`src/rtl/mips_pkg.sv`:
```
// ============================================================================
// mips_pkg : opcodes, functs, FSM states and ALU helpers for the MIPS core
// Revision : 1.0
// ============================================================================
`default_nettype none

package mips_pkg;

  localparam logic [5:0] OP_RTYPE = 6'h00;
  localparam logic [5:0] OP_LW    = 6'h23;
  localparam logic [5:0] OP_SW    = 6'h2B;
  localparam logic [5:0] OP_BEQ   = 6'h04;
  localparam logic [5:0] OP_ADDI  = 6'h08;
  localparam logic [5:0] OP_J     = 6'h02;

  localparam logic [5:0] FN_ADD = 6'h20;
  localparam logic [5:0] FN_SUB = 6'h22;
  localparam logic [5:0] FN_AND = 6'h24;
  localparam logic [5:0] FN_OR  = 6'h25;
  localparam logic [5:0] FN_SLT = 6'h2A;

  typedef enum logic [2:0] {
    ALU_AND = 3'b000,
    ALU_OR  = 3'b001,
    ALU_ADD = 3'b010,
    ALU_SUB = 3'b110,
    ALU_SLT = 3'b111
  } alu_ctrl_e;

  typedef enum logic [3:0] {
    S_FETCH    = 4'd0,
    S_DECODE   = 4'd1,
    S_MEMADR   = 4'd2,
    S_MEMREAD  = 4'd3,
    S_MEMWB    = 4'd4,
    S_MEMWRITE = 4'd5,
    S_EXECUTE  = 4'd6,
    S_ALUWB    = 4'd7,
    S_BEQEX    = 4'd8,
    S_ADDIEX   = 4'd9,
    S_ADDIWB   = 4'd10,
    S_JEX      = 4'd11
  } state_e;

  function automatic logic funct_supported(input logic [5:0] fn);
    return (fn == FN_ADD) || (fn == FN_SUB) || (fn == FN_AND) ||
           (fn == FN_OR)  || (fn == FN_SLT);
  endfunction

  function automatic alu_ctrl_e funct_alu(input logic [5:0] fn);
    alu_ctrl_e ctrl;
    case (fn)
      FN_SUB:  ctrl = ALU_SUB;
      FN_AND:  ctrl = ALU_AND;
      FN_OR:   ctrl = ALU_OR;
      FN_SLT:  ctrl = ALU_SLT;
      default: ctrl = ALU_ADD;
    endcase
    return ctrl;
  endfunction

  function automatic logic [31:0] alu_op(input alu_ctrl_e ctrl,
                                         input logic [31:0] a,
                                         input logic [31:0] b);
    logic [31:0] y;
    case (ctrl)
      ALU_AND: y = a & b;
      ALU_OR:  y = a | b;
      ALU_SUB: y = a - b;
      ALU_SLT: y = ($signed(a) < $signed(b)) ? 32'd1 : 32'd0;
      default: y = a + b;
    endcase
    return y;
  endfunction

endpackage

`default_nettype wire

```
`src/rtl/mips_regfile.sv`:
```
// ============================================================================
// mips_regfile : 32x32 register file, 2 async read / 1 sync write, $0 fixed 0
// Revision     : 1.0
// ============================================================================
`default_nettype none

module mips_regfile #(
  parameter int unsigned N = 32
) (
  input  logic         clk,
  input  logic         rst,
  input  logic [4:0]   ra1_i,
  input  logic [4:0]   ra2_i,
  input  logic         we_i,
  input  logic [4:0]   wa_i,
  input  logic [N-1:0] wd_i,
  output logic [N-1:0] rd1_o,
  output logic [N-1:0] rd2_o
);

  logic [N-1:0] regs_q [32];

  always_ff @(posedge clk) begin
    if (rst) begin
      for (int i = 0; i < 32; i++) regs_q[i] <= '0;
    end else if (we_i && (wa_i != 5'd0)) begin
      regs_q[wa_i] <= wd_i;
    end
  end

  assign rd1_o = (ra1_i == 5'd0) ? '0 : regs_q[ra1_i];
  assign rd2_o = (ra2_i == 5'd0) ? '0 : regs_q[ra2_i];

endmodule

`default_nettype wire

```
`src/rtl/mips_multicycle_core.sv`:
```
// ============================================================================
// mips_multicycle_core : Harris & Harris style multicycle MIPS, unified memory
// Revision             : 1.0
// ============================================================================
`default_nettype none

module mips_multicycle_core
  import mips_pkg::*;
#(
  parameter int unsigned    N        = 32,
  parameter logic [N-1:0]   RESET_PC = '0
) (
  input  logic         clk,
  input  logic         rst,
  input  logic [N-1:0] read_data,
  output logic [N-1:0] write_data,
  output logic [N-1:0] write_addr,
  output logic         MemWrite
);

  state_e       state_q, state_d;
  logic [N-1:0] pc_q, ir_q, mdr_q, a_q, b_q, aluout_q;
  logic         memwrite_q;

  logic [5:0]   opcode, funct;
  logic [4:0]   rs, rt, rd;
  logic [N-1:0] imm_sext;
  logic [N-1:0] rf_rd1, rf_rd2, rf_wdata;
  logic [4:0]   rf_waddr;
  logic         rf_we;

  assign opcode   = ir_q[31:26];
  assign rs       = ir_q[25:21];
  assign rt       = ir_q[20:16];
  assign rd       = ir_q[15:11];
  assign funct    = ir_q[5:0];
  assign imm_sext = {{(N-16){ir_q[15]}}, ir_q[15:0]};

  always_comb begin
    state_d = S_FETCH;
    case (state_q)
      S_FETCH:  state_d = S_DECODE;
      S_DECODE: begin
        case (opcode)
          OP_LW, OP_SW: state_d = S_MEMADR;
          OP_RTYPE:     state_d = funct_supported(funct) ? S_EXECUTE : S_FETCH;
          OP_BEQ:       state_d = S_BEQEX;
          OP_ADDI:      state_d = S_ADDIEX;
          OP_J:         state_d = S_JEX;
          default:      state_d = S_FETCH;
        endcase
      end
      S_MEMADR:  state_d = (opcode == OP_LW) ? S_MEMREAD : S_MEMWRITE;
      S_MEMREAD: state_d = S_MEMWB;
      S_EXECUTE: state_d = S_ALUWB;
      S_ADDIEX:  state_d = S_ADDIWB;
      default:   state_d = S_FETCH;
    endcase
  end

  always_ff @(posedge clk) begin
    if (rst) begin
      state_q    <= S_FETCH;
      pc_q       <= RESET_PC;
      ir_q       <= '0;
      mdr_q      <= '0;
      a_q        <= '0;
      b_q        <= '0;
      aluout_q   <= '0;
      memwrite_q <= 1'b0;
    end else begin
      state_q    <= state_d;
      memwrite_q <= (state_d == S_MEMWRITE);
      case (state_q)
        S_FETCH: begin
          ir_q <= read_data;
          pc_q <= pc_q + N'(4);
        end
        S_DECODE: begin
          a_q      <= rf_rd1;
          b_q      <= rf_rd2;
          aluout_q <= pc_q + (imm_sext << 2);
        end
        S_MEMADR, S_ADDIEX: aluout_q <= a_q + imm_sext;
        S_MEMREAD:          mdr_q    <= read_data;
        S_EXECUTE:          aluout_q <= alu_op(funct_alu(funct), a_q, b_q);
        S_BEQEX:            if (a_q == b_q) pc_q <= aluout_q;
        S_JEX:              pc_q <= {pc_q[N-1:N-4], ir_q[25:0], 2'b00};
        default: ;
      endcase
    end
  end

  // Write-back sources; the register file's own clear wins while rst is high.
  assign rf_we    = (state_q == S_MEMWB) || (state_q == S_ALUWB) || (state_q == S_ADDIWB);
  assign rf_waddr = (state_q == S_ALUWB) ? rd : rt;
  assign rf_wdata = (state_q == S_MEMWB) ? mdr_q : aluout_q;

  mips_regfile #(.N(N)) u_regfile (
    .clk   (clk),
    .rst   (rst),
    .ra1_i (rs),
    .ra2_i (rt),
    .we_i  (rf_we),
    .wa_i  (rf_waddr),
    .wd_i  (rf_wdata),
    .rd1_o (rf_rd1),
    .rd2_o (rf_rd2)
  );

  // Gating with rst keeps an aborted store from reaching memory on the reset edge.
  assign MemWrite   = memwrite_q & ~rst;
  assign write_data = rst ? '0 : b_q;
  assign write_addr = (!rst && (state_q == S_MEMREAD || state_q == S_MEMWRITE))
                      ? aluout_q : pc_q;

endmodule

`default_nettype wire

```
`config.mk`:
```
export PLATFORM = ihp-sg13g2
export DESIGN_NAME = mips_multicycle_core
export DESIGN_NICKNAME = d
export VERILOG_FILES = /design/src/rtl/mips_pkg.sv /design/src/rtl/mips_regfile.sv /design/src/rtl/mips_multicycle_core.sv
export SDC_FILE = /design/constraint.sdc
export NUM_CORES = 2
export LEC_CHECK = 0
export ABC_AREA = 0
export BUFFER_PORTS_ARGS = -buffer_cell sg13g2_buf_2
export CAP_MARGIN = 20
export CORE_MARGIN = 22
export CORE_UTILIZATION = 52
export DETAILED_ROUTE_END_ITERATION = 10
export PLACE_DENSITY = 0.8
export SKIP_CTS_REPAIR_TIMING = 1
export SYNTH_ARGS = -nofsm -noshare
export SYNTH_HDL_FRONTEND = slang
export SYNTH_SLANG_ARGS = --single-unit
```
`constraint.sdc`:
```
create_clock -name clk -period 2.2 [get_ports clk]
set_input_delay 0.44 -clock clk [delete_from_list [all_inputs] [get_ports clk]]
set_output_delay 0.44 -clock clk [all_outputs]
set_load 0.02 [all_outputs]
```
# --- Yosys cells after proc, flatten, opt, wreduce, memory -nomap -nowiden ---
# Memory sizes are Yosys's and may differ from the RTL's. A register that Yosys moved wholly into a read port is not among the register bits.
# Index checks and enable logic that the tools add are counted.
# W data, S select, Z words.
op_classes:
  n_addsub: 5
  order_cmp: 1
  n_eq_ne: 27
  mux: 30
  bitwise: 5
  reduce_logical: 24
op_table:
  columns: ["op", "n"]
  rows:
  - ["$mux W32", 7]
  - ["$pmux W32 S3", 2]
  - ["$pmux W32 S4", 1]
  - ["$add A32 B32 Y32", 3]
  - ["$eq A6 B6 Y1 const B", 7]
  - ["$add A32 B3 Y32 const B", 1]
  - ["$and A32 B32 Y32", 1]
  - ["$eq A32 B32 Y1", 1]
  - ["$lt A32 B32 Y1", 1]
  - ["$or A32 B32 Y32", 1]
  - ["$reduce_or A32 Y1", 1]
  - ["$sub A32 B32 Y32", 1]
  - ["$mux W5", 6]
  - ["$pmux W4 S6", 1]
  - ["$eq A4 B3 Y1 const B", 5]
  - ["$pmux W4 S5", 1]
  - ["$eq A4 B4 Y1 const B", 4]
  - ["$mux W3", 4]
  - ["$pmux W3 S4", 1]
  - ["$logic_not A5 Y1", 2]
  - ["$eq A4 B2 Y1 const B", 2]
  - ["$logic_or A1 B1 Y1", 7]
  - ["$mux W1", 7]
  - ["$eq A3 B3 Y1 const B", 2]
  - ["19 further kinds", 23]
totals:
  ff_bits: 197
  ram_bits: 1024
  inputBits: 34
  output_inout_bits: 65
  wordCells: 102
  memories: 1
memory_table:
  columns: ["name", "words", "width", "read_ports", "rd_clocked_by_memory_dff", "write_ports", "line_no", "rtl"]
  rows:
  - ["u_regfile.regs_q", 32, 32, 2, 2, 32, "mips_regfile.sv:21", "logic [N-1:0] regs_q [32];"]

# --- Depth between registers and ports, before layout ---
depth:
  depth_word: 9
  mapped_depth: 20
  depth_no_buf: 12

# --- Cells and area by module ---
# A second synthesis with hierarchy kept.
unflattened:
  cells_unflattened: 8528
  hier_area_um2: 147074.8
by_module_without_submodules:
  columns: ["module", "instances", "cells_per_inst", "area_per_inst_um2", "seq_area_each_um2"]
  rows:
  - ["mips_regfile", 1, 5784, 112981.0, 48596.9]
  - ["mips_multicycle_core", 1, 2744, 34093.9, 9650.8]

# --- Worst setup path after synthesis ---
# No wires, ideal clock.
synth_timing:
  kind: "reg2reg"
  start: "register b_q[0]"
  end: "register aluout_q[28]"
  setup_ns: 0.121
  t_arrival_ns: 2.037
  setup_slack_ns: 0.042
  stages_incl_launch_ff: 21
  period_less_slack_ns: 2.158
  cell_sequence: "dfrbpq_1 > buf_8 > a22oi_1 > buf_4 > o21ai_1 > buf_2 > nand2_1 > a21o_1 > buf_4 > a221oi_1 > buf_4 > o21ai_1 > buf_4 > o21ai_1 > buf_2 > a21o_2 > buf_8 > mux2_1 > a221oi_1 > nor3_2 > nor2_1"
synth_via:
  elab_chain_cells: 3
synth_rtl:
  columns: ["element", "line_no", "rtl"]
  rows:
  - ["from (decl)", "mips_multicycle_core.sv:22", "logic [N-1:0] pc_q, ir_q, mdr_q, a_q, b_q, aluout_q;"]
  - ["from (signal assigned)", "mips_multicycle_core.sv:81", "b_q <= rf_rd2;"]
  - ["$add A32 B32 Y32 / $sub A32 B32 Y32 (equally long branches)", "mips_pkg.sv:71, mips_pkg.sv:69", null]
  - ["$pmux W32 S4 (*)", "mips_pkg.sv:66", "case (ctrl)"]
  - ["$pmux W32 S3 (*)", "mips_multicycle_core.sv:74", "case (state_q)"]
  - ["to (signal assigned)", "mips_multicycle_core.sv:82", "aluout_q <= pc_q + (imm_sext << 2);"]
  - ["to (signal assigned)", "mips_multicycle_core.sv:84", "S_MEMADR, S_ADDIEX: aluout_q <= a_q + imm_sext;"]
  - ["to (signal assigned)", "mips_multicycle_core.sv:86", "S_EXECUTE: aluout_q <= alu_op(funct_alu(funct), a_q, b_q);"]
  - ["to (decl)", "mips_multicycle_core.sv:22", null]
# Every way passes the cells marked *; elsewhere a longest branch is shown, timed or not.
# A chain may end at the register's enable or synchronous reset.

# --- Final worst setup path ---
layout_timing:
  start: "register pc_q[3]"
  end: "register aluout_q[31]"
layout_via:
  elab_chain_cells: 2
layout_rtl:
  columns: ["element", "line_no", "rtl"]
  rows:
  - ["from (decl)", "mips_multicycle_core.sv:22", null]
  - ["from (signal assigned)", "mips_multicycle_core.sv:77", "pc_q <= pc_q + N'(4);"]
  - ["from (signal assigned)", "mips_multicycle_core.sv:87", "S_BEQEX: if (a_q == b_q) pc_q <= aluout_q;"]
  - ["from (signal assigned)", "mips_multicycle_core.sv:88", "S_JEX: pc_q <= {pc_q[N-1:N-4], ir_q[25:0], 2'b00};"]
  - ["$add A32 B32 Y32", "mips_multicycle_core.sv:82", null]
  - ["$pmux W32 S3", "mips_multicycle_core.sv:74", null]
# Every way passes these cells.

==> out/metrics.yaml <==
run_status:
  status: "finished with violations"
  violations: "fanout limit, setup timing"
place:
  post_dp_cell_area_mm2: 0.148
  port_buffers: 98
  dp_hpwl_um: 276000
  pre_cts_ws_ns: -0.273
  placedCellCount: 9083
  place.gp.congestion: 0.563
sta:
  drv_fanout: 1
  setup_ws_ns: -0.259
  post-route-period-util_pct: 112
  tns_ns: -2.89
  max_freq_ghz: 0.407
  period_minus_slack_ns: 2.46
  hold_viol: 0
  slew_headroom_pct: 75.6
  max_slew.worst_pin.slew_ns: 0.613
  rsz0062_at_grt: "true"
  setup_viol: 16
  slew_viol_final: 0
  hold-worst-slack_ns: 0.193
  clock_skew_ns: 0.0249
power:
  power_mw: 61.8
  power_density_mw_per_mm2: 391
  ir_drop_v: 0.00945
  power_leakage_nw: 7140
global_routing:
  grt_pass1_vias: 64000
  grt_pass1_wl_um: 526000
  grt_max_degree: 17
  antenna_found_initial: 1
  grt.overflow.total: 0
  grt_usage_pct: 15.0
cells_and_area:
  utilization_pct: 62.3
  final_common_cell: "o21ai_1"
  finalInstanceArea_mm2: 0.158
  syn2layout_area_growth_pct: 19.4
  layoutNonFillerInstCount: 9341
  nets: 9366
  mostFrequentLayoutCells: "1249 x o21ai_1, 1199 x tiehi, 1184 x dfrbpq_1"
  antenna_cells: 0
  drive_gt1_share_pct: 10.3
floorplan:
  pin_count: 99
  n_tap_cell: 0
  rows: 133
  core_mm2: 0.254
  die_w_um: 549
  initial_core_util_pct: 52.2
  die_h_um: 549
  floorplan.die_area_mm2: 0.301
route:
  wire_per_inst_um: 39.1
  firstDrtPassIters: 5
  wl_um: 366000
  ant_nets: 0
  drtIter0Drc: 7143
  vias: 69400
  drt-vias-per-instance: 7.42
  drc_errors: 0
critical_path:
  crit_type: "flop to flop"
  r2r_slack_ns: -0.26
  worstPathMaxFanout: 4
  worstPathArrival_ns: 2.75
  critPathCaptureType: "flop"
  required_ns: 2.49
  cp-start-kind: "flop"
yosys:
  synth_area_mm2: 0.132
  yosysWarnings: 1
  yosys-top-cells-area: "dfrbpq_1 44%, mux4_1 16%, o21ai_1 8.6%, nand3_1 7.2%, buf_1 4.2%"
  synth_top_area_share_pct: 44.4
  synth_cells: 7325
  ys_types: 40
  synth_area_leader_cell: "dfrbpq_1"
  syn_avg_cell_area_um2: 18.1
  ys_seq_area_share_pct: 44.4
  ys_ff_latch: 1199
clock_network:
  cts.clk_slew.worst_paths_ns: 0.03
  cts_tree: "done"
  cts_sinks: 1199
  cts_buffer_depth: 4
  cts-htree-levels: 5
  root_buffer: "buf_16"
  worstSkewPairLatency_ns: 0.44
  cts_buffers: 199
flow_run:
  drv_cap: 0
worst_hold_path:
  hold_path_class: "input pin to flop"
report_power, final:
group / internal, mW / switching [mW]
logic: 5.30 / 5.16
clock network: 13.8 / 7.13
registers: 30.0 / 0.376
final timing paths:
kind / startpoint / end / cells after the start
setup / recovery: pc_q[3] / aluout_q[31] / 15
hold / removal: read_data[3] / mdr_q[3] / 3
hold reg to reg: u_regfile.regs_q[16][3] / u_regfile.regs_q[16][3] / 2
setup reg to reg: pc_q[3] / aluout_q[31] / 15
cells by family after synthesis:
| family | count (synthesis) | synth area share, % |
|---|---|---|
| xor gates and xnor gates | 152 | 1.67 |
| AOI/OAI and AO/OA | 1813 | 13.1 |
| and+or+nand+nor | 2136 | 14.1 |
| muxes | 756 | 19.0 |
| DFF | 1199 | 44.4 |
| buffers and inverters | 1268 | 7.79 |
| other | 1 | 0.00548 |
worst max-delay path: stages (launching register included):
cell and delay (ns):
dfrbpq_2 0.19, or2_1 0.12, a221oi_1 0.24, a221oi_1 0.18, buf_2 0.13, a221oi_1 0.25, nor4_2 0.11, nor3_2 0.21
buf_1 0.14, buf_1 0.10, nand2b_1 0.09, nor3_2 0.10, nor3_1 0.06, nand3b_1 0.13, a221oi_1 0.17, a221oi_1 0.10
state kept, by name (all words and copies together), names as in the netlist, named ones only:
name and cells:
a_q 32, aluout_q 32, b_q 32, ir_q 32
mdr_q 32, memwrite_q 1, pc_q 32, state_q 4
u_regfile.regs_q 992
synthesized netlist by cell type:
master / n
o21ai_1: 1249
dfrbpq_1: 1199
nand3_1: 1050
buf_1: 771
mux4_1: 571
nand2_1: 330
nor2_1: 284
a21oi_1: 239
buf_2: 238
a22oi_1: 222
mux2_1: 184
inv_1: 164
nor2b_1: 108
xnor2_1: 108
nand2b_1: 73
and2_1: 66
nor3_1: 66
a221oi_1: 63
buf_4: 62
xor2_1: 44
nand4_1: 40
a21o_1: 34
or2_1: 32
buf_8: 28
nand3b_1: 18
and3_1: 17
nor4_1: 16
and4_1: 12
nor3_2: 9
a21oi_2: 5
or3_1: 5
or4_1: 5
inv_2: 3
nor2_2: 3
buf_16: 2
a21o_2: 1
mux2_2: 1
nor2b_2: 1
nor4_2: 1
tiehi: 1
layer usage:
metal / wire (um) / track usage, %
Metal2: 167000 / 36.3
Metal3: 153000 / 22.7
Metal4: 43400 / 2.40
Metal5: 1740 / 0.0579
cell type report:
class                   instances  area, um2
fillers                     11600      95600
clock inverters                 1       5.44
inverters                     167        914
flip-flops and latches       1199      58800
clock buffers                 209       9480
tie cells                    1199       8700
multi-input cells            4857      63600
repair buffers               1709      16600
Power figures use the tool's default switching activity.
